### src/rtl/pipeline_hazard_ctrl.sv
// Hazard and sequencing controller for the 5-stage MIPS pipeline: forwarding selects,
// load-use/branch stalls, data-memory wait freeze with timeout trap, and stall counters.
module pipeline_hazard_ctrl #(
  parameter int MEM_TIMEOUT = 64,
  parameter int CNT_W       = 16
) (
  input  logic             clk,
  input  logic             rst,
  input  logic [4:0]       i_rsD,
  input  logic [4:0]       i_rtD,
  input  logic [4:0]       i_rsE,
  input  logic [4:0]       i_rtE,
  input  logic             i_BranchD,
  input  logic             i_PCSrcD,
  input  logic [4:0]       i_WriteregE,
  input  logic             i_RegwriteE,
  input  logic             i_MemtoregE,
  input  logic [4:0]       i_WriteregM,
  input  logic             i_RegwriteM,
  input  logic             i_MemtoregM,
  input  logic             i_MemwriteM,
  input  logic             i_dmem_ready,
  input  logic [4:0]       i_WriteregW,
  input  logic             i_RegwriteW,
  output logic             o_StallF,
  output logic             o_StallD,
  output logic             o_StallE,
  output logic             o_StallM,
  output logic             o_FlushD,
  output logic             o_FlushE,
  output logic             o_FlushW,
  output logic             o_ForwardAD,
  output logic             o_ForwardBD,
  output logic [1:0]       o_ForwardAE,
  output logic [1:0]       o_ForwardBE,
  output logic             o_mem_err,
  output logic [CNT_W-1:0] o_lw_stall_cnt,
  output logic [CNT_W-1:0] o_mem_stall_cnt
);

  localparam int WCW = $clog2(MEM_TIMEOUT) + 1;

  typedef enum logic [1:0] {RUN, MWAIT, ERR} state_t;

  state_t           r_state;
  logic [WCW-1:0]   r_wait_cnt;
  logic             r_mem_err;
  logic [CNT_W-1:0] r_lw_cnt;
  logic [CNT_W-1:0] r_mem_cnt;

  logic w_lwstall;
  logic w_brstall;
  logic w_hazard;
  logic w_memstall;
  logic w_in_err;
  logic w_lw_count;
  logic w_mem_count;

  assign w_lwstall  = i_MemtoregE && ((i_rtE == i_rsD) || (i_rtE == i_rtD));
  assign w_brstall  = i_BranchD &&
                      ((i_RegwriteE && (i_WriteregE != 5'd0) &&
                        ((i_WriteregE == i_rsD) || (i_WriteregE == i_rtD))) ||
                       (i_MemtoregM && (i_WriteregM != 5'd0) &&
                        ((i_WriteregM == i_rsD) || (i_WriteregM == i_rtD))));
  assign w_hazard   = w_lwstall || w_brstall;
  assign w_memstall = (i_MemtoregM || i_MemwriteM) && !i_dmem_ready;
  assign w_in_err   = (r_state == ERR);

  // Memory freeze (or the error trap) dominates; a load-use/branch stall hides a taken PCSrcD.
  assign o_StallF = w_in_err || w_memstall || w_hazard;
  assign o_StallD = w_in_err || w_memstall || w_hazard;
  assign o_StallE = w_in_err || w_memstall;
  assign o_StallM = w_in_err || w_memstall;
  assign o_FlushW = w_in_err || w_memstall;
  assign o_FlushE = !w_in_err && !w_memstall && w_hazard;
  assign o_FlushD = !w_in_err && !w_memstall && !w_hazard && i_PCSrcD;

  assign o_ForwardAD = (i_rsD != 5'd0) && i_RegwriteM && (i_rsD == i_WriteregM);
  assign o_ForwardBD = (i_rtD != 5'd0) && i_RegwriteM && (i_rtD == i_WriteregM);

  always_comb begin
    o_ForwardAE = 2'b00;
    if ((i_rsE != 5'd0) && i_RegwriteM && (i_rsE == i_WriteregM))
      o_ForwardAE = 2'b10;
    else if ((i_rsE != 5'd0) && i_RegwriteW && (i_rsE == i_WriteregW))
      o_ForwardAE = 2'b01;
  end

  always_comb begin
    o_ForwardBE = 2'b00;
    if ((i_rtE != 5'd0) && i_RegwriteM && (i_rtE == i_WriteregM))
      o_ForwardBE = 2'b10;
    else if ((i_rtE != 5'd0) && i_RegwriteW && (i_rtE == i_WriteregW))
      o_ForwardBE = 2'b01;
  end

  always_ff @(posedge clk or posedge rst) begin
    if (rst) begin
      r_state    <= RUN;
      r_wait_cnt <= '0;
      r_mem_err  <= 1'b0;
    end else begin
      case (r_state)
        RUN: begin
          if (w_memstall) begin
            r_state    <= MWAIT;
            r_wait_cnt <= WCW'(1);
          end
        end
        MWAIT: begin
          if (!w_memstall) begin
            r_state    <= RUN;
            r_wait_cnt <= '0;
          end else if (r_wait_cnt == WCW'(MEM_TIMEOUT - 1)) begin
            r_state   <= ERR;
            r_mem_err <= 1'b1;
          end else begin
            r_wait_cnt <= r_wait_cnt + WCW'(1);
          end
        end
        ERR:     r_state <= ERR;
        default: r_state <= RUN;
      endcase
    end
  end

  assign w_lw_count  = !w_in_err && !w_memstall && w_hazard;
  assign w_mem_count = !w_in_err && w_memstall;

  always_ff @(posedge clk or posedge rst) begin
    if (rst) begin
      r_lw_cnt  <= '0;
      r_mem_cnt <= '0;
    end else begin
      if (w_lw_count && (r_lw_cnt != {CNT_W{1'b1}}))
        r_lw_cnt <= r_lw_cnt + CNT_W'(1);
      if (w_mem_count && (r_mem_cnt != {CNT_W{1'b1}}))
        r_mem_cnt <= r_mem_cnt + CNT_W'(1);
    end
  end

  assign o_mem_err       = r_mem_err;
  assign o_lw_stall_cnt  = r_lw_cnt;
  assign o_mem_stall_cnt = r_mem_cnt;

endmodule

### config.mk
export PLATFORM = asap7
export DESIGN_NAME = pipeline_hazard_ctrl
export DESIGN_NICKNAME = d
export VERILOG_FILES = /design/src/rtl/pipeline_hazard_ctrl.sv
export SDC_FILE = /design/constraint.sdc
export NUM_CORES = 1
export LEC_CHECK = 0
export BUFFER_PORTS_ARGS = -buffer_cell BUFx2_ASAP7_75t_R
export CAP_MARGIN = 15
export CORE_MARGIN = 1
export CORE_UTILIZATION = 50
export CORNER = TC
export CTS_CLUSTER_DIAMETER = 50
export DETAILED_ROUTE_END_ITERATION = 8
export PLACE_DENSITY = 0.8
export SYNTH_ARGS = -nofsm -noshare
export SYNTH_HDL_FRONTEND = slang
export SYNTH_SLANG_ARGS = --single-unit
export TNS_END_PERCENT = 30
### constraint.sdc
# times in ps, capacitances in fF
create_clock -name clk -period 755 [get_ports clk]
set_input_delay 37.75 -clock clk [delete_from_list [all_inputs] [get_ports clk]]
set_output_delay 37.75 -clock clk [all_outputs]
set_load 1 [all_outputs]
==> results of run 1 <==
==> critical path, cell delays in order, from the launching register on <==
cell and delay (ps):
DFFASRHQNx1 83, INVx2 24, AOI22x1 17, OA211x2 45, AO211x2 48, BUFx2 35
==> final cells by class <==
cell class                 instances  area, µm²
clock buffer                       8     0.8165
fill                             493      33.65
inverter                          53      2.333
multi-input combinational        214      27.00
sequential                        42      15.92
tap                               70      2.041
tie                               42      1.837
timing repair buffer              92      6.721
==> final timing paths <==
check,depth (start not counted),startpoint,to
min in group clk,4,i_dmem_ready,r_wait_cnt[0]
max in group asynchronous,3,rst,o_mem_stall_cnt[4]
max,5,r_state[1],o_FlushE
max reg2reg,6,o_lw_stall_cnt[0],o_lw_stall_cnt[13]
min reg2reg,1,o_mem_err,o_mem_err
min,3,rst,o_lw_stall_cnt[10]
==> stage by stage <==
step	instances	area (µm²)	hold slack, ps
floorplan	357	47.73	53.50
global placement	513	55.86	55.71
detailed placement	513	55.86	56.03
CTS	521	56.67	21.12
global route	521	56.67	17.40
finish	521	56.67	18.08
==> metal layers <==
layer / wire length, µm / share of wire / track usage
M2: 309 / 0.35 / 0.1864
M3: 406 / 0.46 / 0.1584
M4: 145 / 0.16 / 0.04816
M5: 19 / 0.022 / 0.01909
M6: 0 / 0 / 0
M7: 0 / 0 / 0
==> cells by family after synthesis <==
family / Yosys count
flops: 42
other cells: 1
compound gates: 42
simple gates: 100
xor+xnor: 72
buf+inv: 59
==> Yosys cell counts, drive strengths merged (4+ instances only) <==
library cell / number
NOR2: 12
OAI21: 9
OR3: 15
INV: 53
AND5: 9
AND2: 10
OR2: 7
OA21: 4
AND3: 5
XNOR2: 62
OR5: 12
XOR2: 10
NAND2: 9
OR4: 6
AO21: 7
DFFASRHQN: 42
BUF: 6
AOI21: 9
AND4: 12
==> power by group <==
| part | total [mW] | internal, mW | switching, mW |
|---|---|---|---|
| registers | 0.0553 | 0.0532 | 0.00207 |
| clock network | 0.0386 | 0.0180 | 0.0206 |
| logic | 0.0312 | 0.0177 | 0.0135 |
| total | 0.125 | 0.0889 | 0.0362 |
==> registers in the layout, summed over array words and instances, names as in the netlist <==
signal / flops
o_lw_stall_cnt: 16
r_state: 2
o_mem_err: 1
r_wait_cnt: 7
o_mem_stall_cnt: 16
==> metrics, run 1 <==
status complete, no violations; CP Capture Type output pin; number of remaining DRC errors 0; YS warnings 1; Clock Skews 4.812 ps; Clock Sink Count 42; Worst slew margin 0.6137; Util after Layout 0.6274; diodes inserted 0; simple-gate portion of the synthesized area 0.2212; Final Hold Fails 0; area of the die around 130 µm²; maximum buffer depth of the clock tree 2; starting DRC count in detailed routing 79; Resize count post-CTS 0; clock slew at reported path FFs 37 ps; H-tree lvl count 2; peak supply drop between 0.0007 and 0.0008 V; DP Wirelength 748 µm; largest net degree at the start of global routing 43; crit start category flip-flop; Pwr Total 125.1 µW; most frequent cells in the layout BUFx2 (97), INVx1 (52), XNOR2x2 (51), DFFASRHQNx1 (42), TIEHIx1 (42); area delta synth->final 23.36%; final worst slack approximately 410 ps; Nets 496; Synth area leaders DFFASRHQNx1 (35%), XNOR2x2 (18%), INVx1 (5.0%); crit path kind flip-flop to output pin; CTS root buf BUFx2; RD Place Congestion roughly 0.57; Worst Max-Slew Pin Slew 123.6 ps; XOR/XNOR Fraction of Synth Area 0.2548; worst hold-check path type input pin to async pin; unrepaired setup endpoints after global routing no; Compound-Gate Fraction of Synth Area 0.1117; Tcrit/Tclk final 0.4632; WP data required 717 ps; Routed WL 882 µm; antenna viol nets, final 0; Leakage 44.54 nW; Max Clk Rate 2.859 GHz; Post-Syn Area 45.94 µm²; largest family of logic cells by synthesized area XOR/XNOR gates; Synth top area share 0.3466; share of cells above drive strength 1 0.4235; overall routing resource usage 0.08352; Final setup violation count 0; synthesized flop and latch total 42; crit path time final about 350 ps; via count 3,291; max-cap viol count 0; Main synth FF type DFFASRHQNx1; first-pass GRT wire length 1501 µm; leading area contributor after synthesis DFFASRHQNx1; cts hold-fix bufs 0; # port buffers 91; CP max FO 17; Initial Utilization 0.5086; R2R Setup Slk 417 ps; Inserted Clock Buffers 5; detail-routed net length per standard cell 1.693 µm; worst-skew pair later-pin latency 54 ps; Mapped Avg Cell Area 0.1454 µm²; number of global-route vias before repair 3,247; adder-cell share of the synthesized area 0; Setup Fix Bufs, Post-CTS 0; DR pass1 iterations 5; GRT overflow 0; boundary pin count 92; Place WS 419.9 ps; Core ar. around 90 µm²; sequential area share after synthesis 0.3466; commonest non-fill, non-tap cell in the layout BUFx2; fin. max-slew vios 0; die height 11.59 µm; CTS tree done; arrival time at the worst endpoint 312 ps; Fin Setup TNS 0 ps; Mapped Cells 316; Die W 11.59 µm; post-synth cell types 36; PD cells approximately 2200 nW/µm²; Vias/cell 6.317; cell row count 35; Post-synth ARST share 1.000
Note: power is estimated with default switching activity, not from simulation.
==> inputs of run 2 (changes only) <==
--- a/config.mk
+++ b/config.mk
@@ -5,6 +5,7 @@
 export SDC_FILE = /design/constraint.sdc
 export NUM_CORES = 1
 export LEC_CHECK = 0
+export ABC_AREA = 1
 export BUFFER_PORTS_ARGS = -buffer_cell BUFx2_ASAP7_75t_R
 export CAP_MARGIN = 15
 export CORE_MARGIN = 1
@@ -12,7 +13,7 @@
 export CORNER = TC
 export CTS_CLUSTER_DIAMETER = 50
 export DETAILED_ROUTE_END_ITERATION = 8
-export PLACE_DENSITY = 0.8
+export PLACE_DENSITY = 0.78
 export SYNTH_ARGS = -nofsm -noshare
 export SYNTH_HDL_FRONTEND = slang
 export SYNTH_SLANG_ARGS = --single-unit
==> constraint.sdc (replaced) <==
# times in ps, capacitances in fF
create_clock -name clk -period 360 [get_ports clk]
set_input_delay 18 -clock clk [delete_from_list [all_inputs] [get_ports clk]]
set_output_delay 18 -clock clk [all_outputs]
set_load 1 [all_outputs]
==> run 2 against run 1 <==
Against the previous run:
- sequential power increased by 70%
- global-route usage decreased by 0.50 points
- worst hold slack got worse by 5.4 ps
- power increased by 93%
- area after synthesis increased by 21%
- wire length increased by 9.8%
- first-iteration DRC count decreased by 58%
- register-to-register slack got worse by 400 ps
- highest routed layer unchanged
- largest power group unchanged
- synthesized cell count increased by 29%
==> metrics, run 2 <==
status complete, no violations; post-route design area 66.11 µm² (+17%); fin. max-slew vios 0 (unchanged); GRT overflow 0 (unchanged); Tcrit/Tclk final 0.9382; unrepaired setup endpoints after global routing no; Resize count post-CTS 0 (unchanged); Max Clk Rate 2.961 GHz; area delta synth->final 18.57%; Inserted Clock Buffers 5 (unchanged); fillers 593 (+20%); diodes inserted 0 (unchanged); CTS root buf BUFx2; Fin Setup TNS 0 ps (unchanged); Vias/cell 6.053 (-4.2%); CTS tree done; overall routing resource usage 0.07850 (-0.005022); Routed WL 968 µm (+9.8%); Util after Layout 0.6119 (-0.01557); RD Place Congestion 0.5243 (-7.8%); critical path's slowest cell DFFASRHQNx1; Initial Utilization 0.5161 (+0.007418); worst-skew pair later-pin latency 57 ps (+3 ps); maximum buffer depth of the clock tree 2 (unchanged); CP Cell Sequence NOR2x2 > AND3x1 > AND3x4 > NAND3x2 > OAI21x1 > NAND2x1 > BUFx3 > AND2x2 > NOR2x2; Crit. Startpoint o_mem_stall_cnt[1]; arrival time at the worst endpoint 381 ps (+69 ps); Main synth FF type DFFASRHQNx1; die height 12.56 µm (+8.4%); PD cells 3656 nW/µm² (+66%); Final Hold Fails 0 (unchanged); synthesized flop and latch total 42 (unchanged); boundary pin count 92 (unchanged); worst hold-check path type input pin to async pin; reg-to-reg startpoint o_mem_stall_cnt[1]; CP Capture Type flip-flop; number of remaining DRC errors 0 (unchanged); # port buffers 91 (unchanged); antenna viol nets, final 0 (unchanged); detail-routed net length per standard cell 1.564 µm (-7.6%); cell row count 38 (+8.6%); CP peak stage delay 88 ps (+5 ps); Hold WS 12.72 ps (-5.369 ps); H-tree lvl count 2 (unchanged); Leakage 50.97 nW (+14%); commonest cells in the netlist INVx1 (65), DFFASRHQNx1 (42), NOR2x1 (42); most used cell, CP NOR2x2; CP max FO 9 (-8); Mapped Avg Cell Area 0.1367 µm² (-6.0%); Clock Sink Count 42 (unchanged); Sequential cell area 15.92 µm² (unchanged); final worst slack 22.26 ps (-383.0 ps); area of the die 157.7 µm² (+18%); Die W 12.56 µm (+8.4%); post-synth cell types 36 (unchanged); placed cell area 65.35 µm² (+17%); top-count cell post-synth INVx1; crit path time final 337.7 ps; Place WS 24.95 ps (-394.9 ps); Worst slew margin 0.5981 (-0.01561); Clock Skews 6.564 ps (+1.752 ps); largest net degree at the start of global routing 43 (unchanged); share of cells above drive strength 1 0.3996 (-0.02387); Cells after DPL 610 (+19%); clock slew at reported path FFs 42 ps (+5 ps); Post-synth ARST share 1.000 (unchanged); post-route insts no fill 619 (+19%); Core ar. 108.0 µm² (+20%); DR pass1 iterations 3 (-2); Pwr Total 241.7 µW (+93%); area of the multi-input gates 35.02 µm² (+30%); max-cap viol count 0 (unchanged); crit path kind flip-flop to flip-flop; Worst Max-Slew Pin Slew 128.6 ps (+4.994 ps); WP data required 403 ps (-314 ps); Nets 588 (+19%); Mapped Cells 408 (+29%); Post-Syn Area 55.75 µm² (+21%); Synth top area share 0.2856 (-0.06099); Final setup violation count 0 (unchanged); peak supply drop 0.002028 V (+160%); number of global-route vias before repair 3,838 (+18%); Synth area leaders DFFASRHQNx1 (29%), XOR2x2 (12%), OAI21x1 (6.7%); via count 3,747 (+14%); starting DRC count in detailed routing 33 (-58%); leading area contributor after synthesis DFFASRHQNx1; YS warnings 1 (unchanged); crit start category flip-flop; DP Wirelength 818.7 µm (+9.5%); most frequent cells in the layout BUFx2 (97), INVx1 (65), NOR2x1 (42), DFFASRHQNx1 (42), TIEHIx1 (42); commonest non-fill, non-tap cell in the layout BUFx2; first-pass GRT wire length 1698 µm (+13%); sequential area share after synthesis 0.2856 (-0.06099)
run 2: final cells by class:
class,count,share of cell area
Multi-Input combinational cell,282,0.5298
Sequential cell,42,0.2408
Timing Repair Buffer,98,0.1094
Inverter,71,0.04830
Tap cell,76,0.03352
Tie cell,42,0.02779
Clock buffer,6,0.008161
Clock inverter,2,0.002206
run 2: cells by family (layout without fill, tap and decap cells):
family,count (synthesis),in the layout,share of synthesized area
AOI/OAI and AO/OA,73,73,0.1493
xor gates and xnor gates,70,70,0.2035
buffers and inverters,83,177,0.08551
DFF,42,42,0.2856
other,1,42,0.0007845
and+or+nand+nor,139,139,0.2754
run 2: routing by layer:
layer,GRT usage,vias to the layer above,wire [µm]
M1,-,1490,-
M7,0,-,0
M6,0,0,0
M2,0.1641,2038,351
M3,0.1664,188,487
M4,0.03328,31,105
M5,0.01832,0,23
run 2: timing repair:
action / 4_1_cts / 5_1_grt
hold buffers: 1 / 0
setup buffers: 0 / 0
endpoints found under the hold margin: 11 / 0
run 2: path summary, 6_finish.rpt:
kind / endpoint / slack (ps) / cells after the start
min in group clk: o_lw_stall_cnt[13] / 17 / 5
hold / removal: o_lw_stall_cnt[12] / 13 / 4
max in group asynchronous: o_mem_stall_cnt[5] / 310 / 4
setup reg to reg: o_mem_stall_cnt[2] / 22 / 9
hold reg to reg: o_mem_err / 54 / 1
setup / recovery: o_mem_stall_cnt[2] / 22 / 9
run 2: worst max-delay path, delay by kind of cell (launching register included):
kind	cells	cell delay [ps]
flops	1	88
simple gates	7	177
buf+inv	1	35
compound gates	1	23
run 2: report_power, final:
group / total (mW) / leakage (nW) / internal [mW] / switching (mW)
logic: 0.0754 / 43.4 / 0.0383 / 0.0370
clock network: 0.0724 / 0.733 / 0.0258 / 0.0466
registers: 0.0939 / 6.80 / 0.0912 / 0.00264
total: 0.242 / 51.0 / 0.155 / 0.0863
==> inputs of run 3 (changes only) <==
--- a/config.mk
+++ b/config.mk
@@ -13,7 +13,7 @@
 export CORNER = TC
 export CTS_CLUSTER_DIAMETER = 50
 export DETAILED_ROUTE_END_ITERATION = 8
-export PLACE_DENSITY = 0.78
+export PLACE_DENSITY = 0.75
 export SYNTH_ARGS = -nofsm -noshare
 export SYNTH_HDL_FRONTEND = slang
 export SYNTH_SLANG_ARGS = --single-unit
==> run 3 against run 2 <==
Against the previous run:
- the flow now finishes with violations (hold timing)
- maximum frequency rose by 0.96%
- power grew 4.0%
- setup slack gained 3.2 ps
- first-iteration DRC count decreased by 12%
- design area is essentially flat
- sequential cell count unchanged
- largest power group unchanged
- critical path type unchanged
- non-clock buffer count decreased by 1
- via count up 1.0%
- combinational power barely moved
- critical endpoint is now o_mem_stall_cnt[5]
==> metrics, run 3 (same netlist as run 2, synthesis figures left out) <==
crit path kind flip-flop to flip-flop; # port buffers 91 (unchanged); antenna viol nets, final 0 (unchanged); CTS root buf BUFx2; boundary pin count 92 (unchanged); commonest non-fill, non-tap cell in the layout BUFx2; Core ar. 108.0 µm² (unchanged); cts hold-fix bufs 0 (-1); Inserted Clock Buffers 5 (unchanged); CTS tree done; detail-routed net length per standard cell 1.592 µm (+1.8%); critical path's slowest cell DFFASRHQNx1; Resize count post-CTS 0 (unchanged); GRT overflow 0 (unchanged); unrepaired setup endpoints after global routing no; max-cap viol count 0 (unchanged); Tcrit/Tclk final 0.9292 (-0.008933); Util after Layout 0.6124 (about the same); RD Place Congestion 0.5365 (+2.3%); area of the multi-input gates 35.02 µm² (unchanged); arrival time at the worst endpoint 374 ps (-7 ps); via count 3,785 (+1.0%); Clock Skews 4.858 ps (-1.705 ps); Vias/cell 6.125 (+1.2%); failing checks hold timing; Leakage 51.12 nW (+0.30%); CP Capture Type flip-flop; Initial Utilization 0.5161 (unchanged); Hold WS -1.431 ps (-14.15 ps); share of cells above drive strength 1 0.3985 (-0.001108); worst hold-check path type input pin to async pin; crit path time final 334.5 ps (-3.216 ps); Worst slew margin 0.5954 (-0.002607); DP Wirelength 831.3 µm (+1.5%); area delta synth->final 18.67% (about the same); clock slew at reported path FFs 37 ps (-4 ps); number of global-route vias before repair 3,887 (+1.3%); number of remaining DRC errors 0 (unchanged); DR pass1 iterations 4 (+1); most used cell, CP NOR2x2; Setup Fix Bufs, Post-CTS 0 (unchanged); Final setup violation count 0 (unchanged); fin. max-slew vios 0 (unchanged); Final Hold Fails 6 (+6); fillers 601 (+1.3%); crit start category flip-flop; worst-skew pair later-pin latency 55 ps (-2 ps); die height 12.56 µm (unchanged); status complete, but fails checks; Nets 587 (-0.17%); WP data required 399 ps (-4 ps); PD cells 3798 nW/µm² (+3.9%); largest net degree at the start of global routing 43 (unchanged); maximum buffer depth of the clock tree 2 (unchanged); starting DRC count in detailed routing 29 (-12%); overall routing resource usage 0.07985 (+0.001355); diodes inserted 0 (unchanged); Max Clk Rate 2.989 GHz (+0.96%); Fin Setup TNS 0 ps (unchanged); area of the die 157.7 µm² (unchanged); CP Cell Sequence NOR2x2 > AND3x1 > AND3x4 > NAND3x2 > OAI21x1 > NAND2x1 > BUFx3 > AND2x2 > NOR2x2; CP max FO 15 (+6); Die W 12.56 µm (unchanged); Sequential cell area 15.92 µm² (unchanged); first-pass GRT wire length 1712 µm (+0.82%); Worst Max-Slew Pin Slew 129.5 ps (+0.8342 ps); Routed WL 984 µm (+1.7%); cell row count 38 (unchanged); Clock Sink Count 42 (unchanged); peak supply drop 0.001911 V (-5.8%); CP peak stage delay 87 ps (about the same); H-tree lvl count 2 (unchanged); most frequent cells in the layout BUFx2 (97), INVx1 (65), NOR2x1 (42), DFFASRHQNx1 (42), TIEHIx1 (42)
-- run 3: power breakdown --
group          internal [mW]  switching, mW
Clock                 0.0377         0.0445
Sequential            0.0913        0.00257
Combinational         0.0382         0.0370
-- run 3: metrics by stage --
| stage | total power, mW | hold WS (ps) | instances | worst slack (ps) | area, µm² |
|---|---|---|---|---|---|
| after detailed placement | 0.1728 | 56.13 | 610 | 30.41 | 65.35 |
| final | 0.2513 | -1.431 | 618 | 25.48 | 66.16 |
| after global placement | 0.1719 | 54.93 | 610 | 36.83 | 65.35 |
| after floorplan | 0.1520 | 49.90 | 449 | 54.44 | 57.55 |
| after global routing | 0.2613 | 0.6885 | 618 | 14.05 | 66.16 |
| after CTS | 0.2532 | 0.4912 | 618 | 27.64 | 66.16 |
-- run 3: path summary, 6_finish.rpt --
check | from | end | slack, ps | cells after the start
max in group asynchronous | rst | o_lw_stall_cnt[14] | 325 | 3
max | o_mem_stall_cnt[1] | o_mem_stall_cnt[5] | 25 | 9
min in group clk | i_dmem_ready | r_wait_cnt[3] | 14 | 5
min reg2reg | o_mem_err | o_mem_err | 54 | 1
max reg2reg | o_mem_stall_cnt[1] | o_mem_stall_cnt[5] | 25 | 9
min | rst | o_lw_stall_cnt[6] | -1 | 3
-- run 3: cell type report --
type / instances / share of cell area
flip-flops and latches: 42 / 0.2406
clock buffers: 8 / 0.01234
inverters: 71 / 0.04826
repair buffers: 97 / 0.1082
well taps: 76 / 0.03349
tie cells: 42 / 0.02777
multi-input cells: 282 / 0.5293
-- run 3: worst max-delay path: cells and delay by family, from the launching register on --
kind	cells	cell delay, ps
DFF	1	87
AOI/OAI and AO/OA	1	23
buffers and inverters	1	35
and+or+nand+nor	7	169
-- run 3: routing by layer --
layer	global-route usage	share of wire	wire length [µm]	up-vias
M3	0.1581	0.48	474	200
M7	0	0	0	-
M6	0	0	0	0
M2	0.1787	0.38	372	2054
M4	0.02687	0.099	97	40
M5	0.02723	0.040	39	0
M1	-	-	-	1491
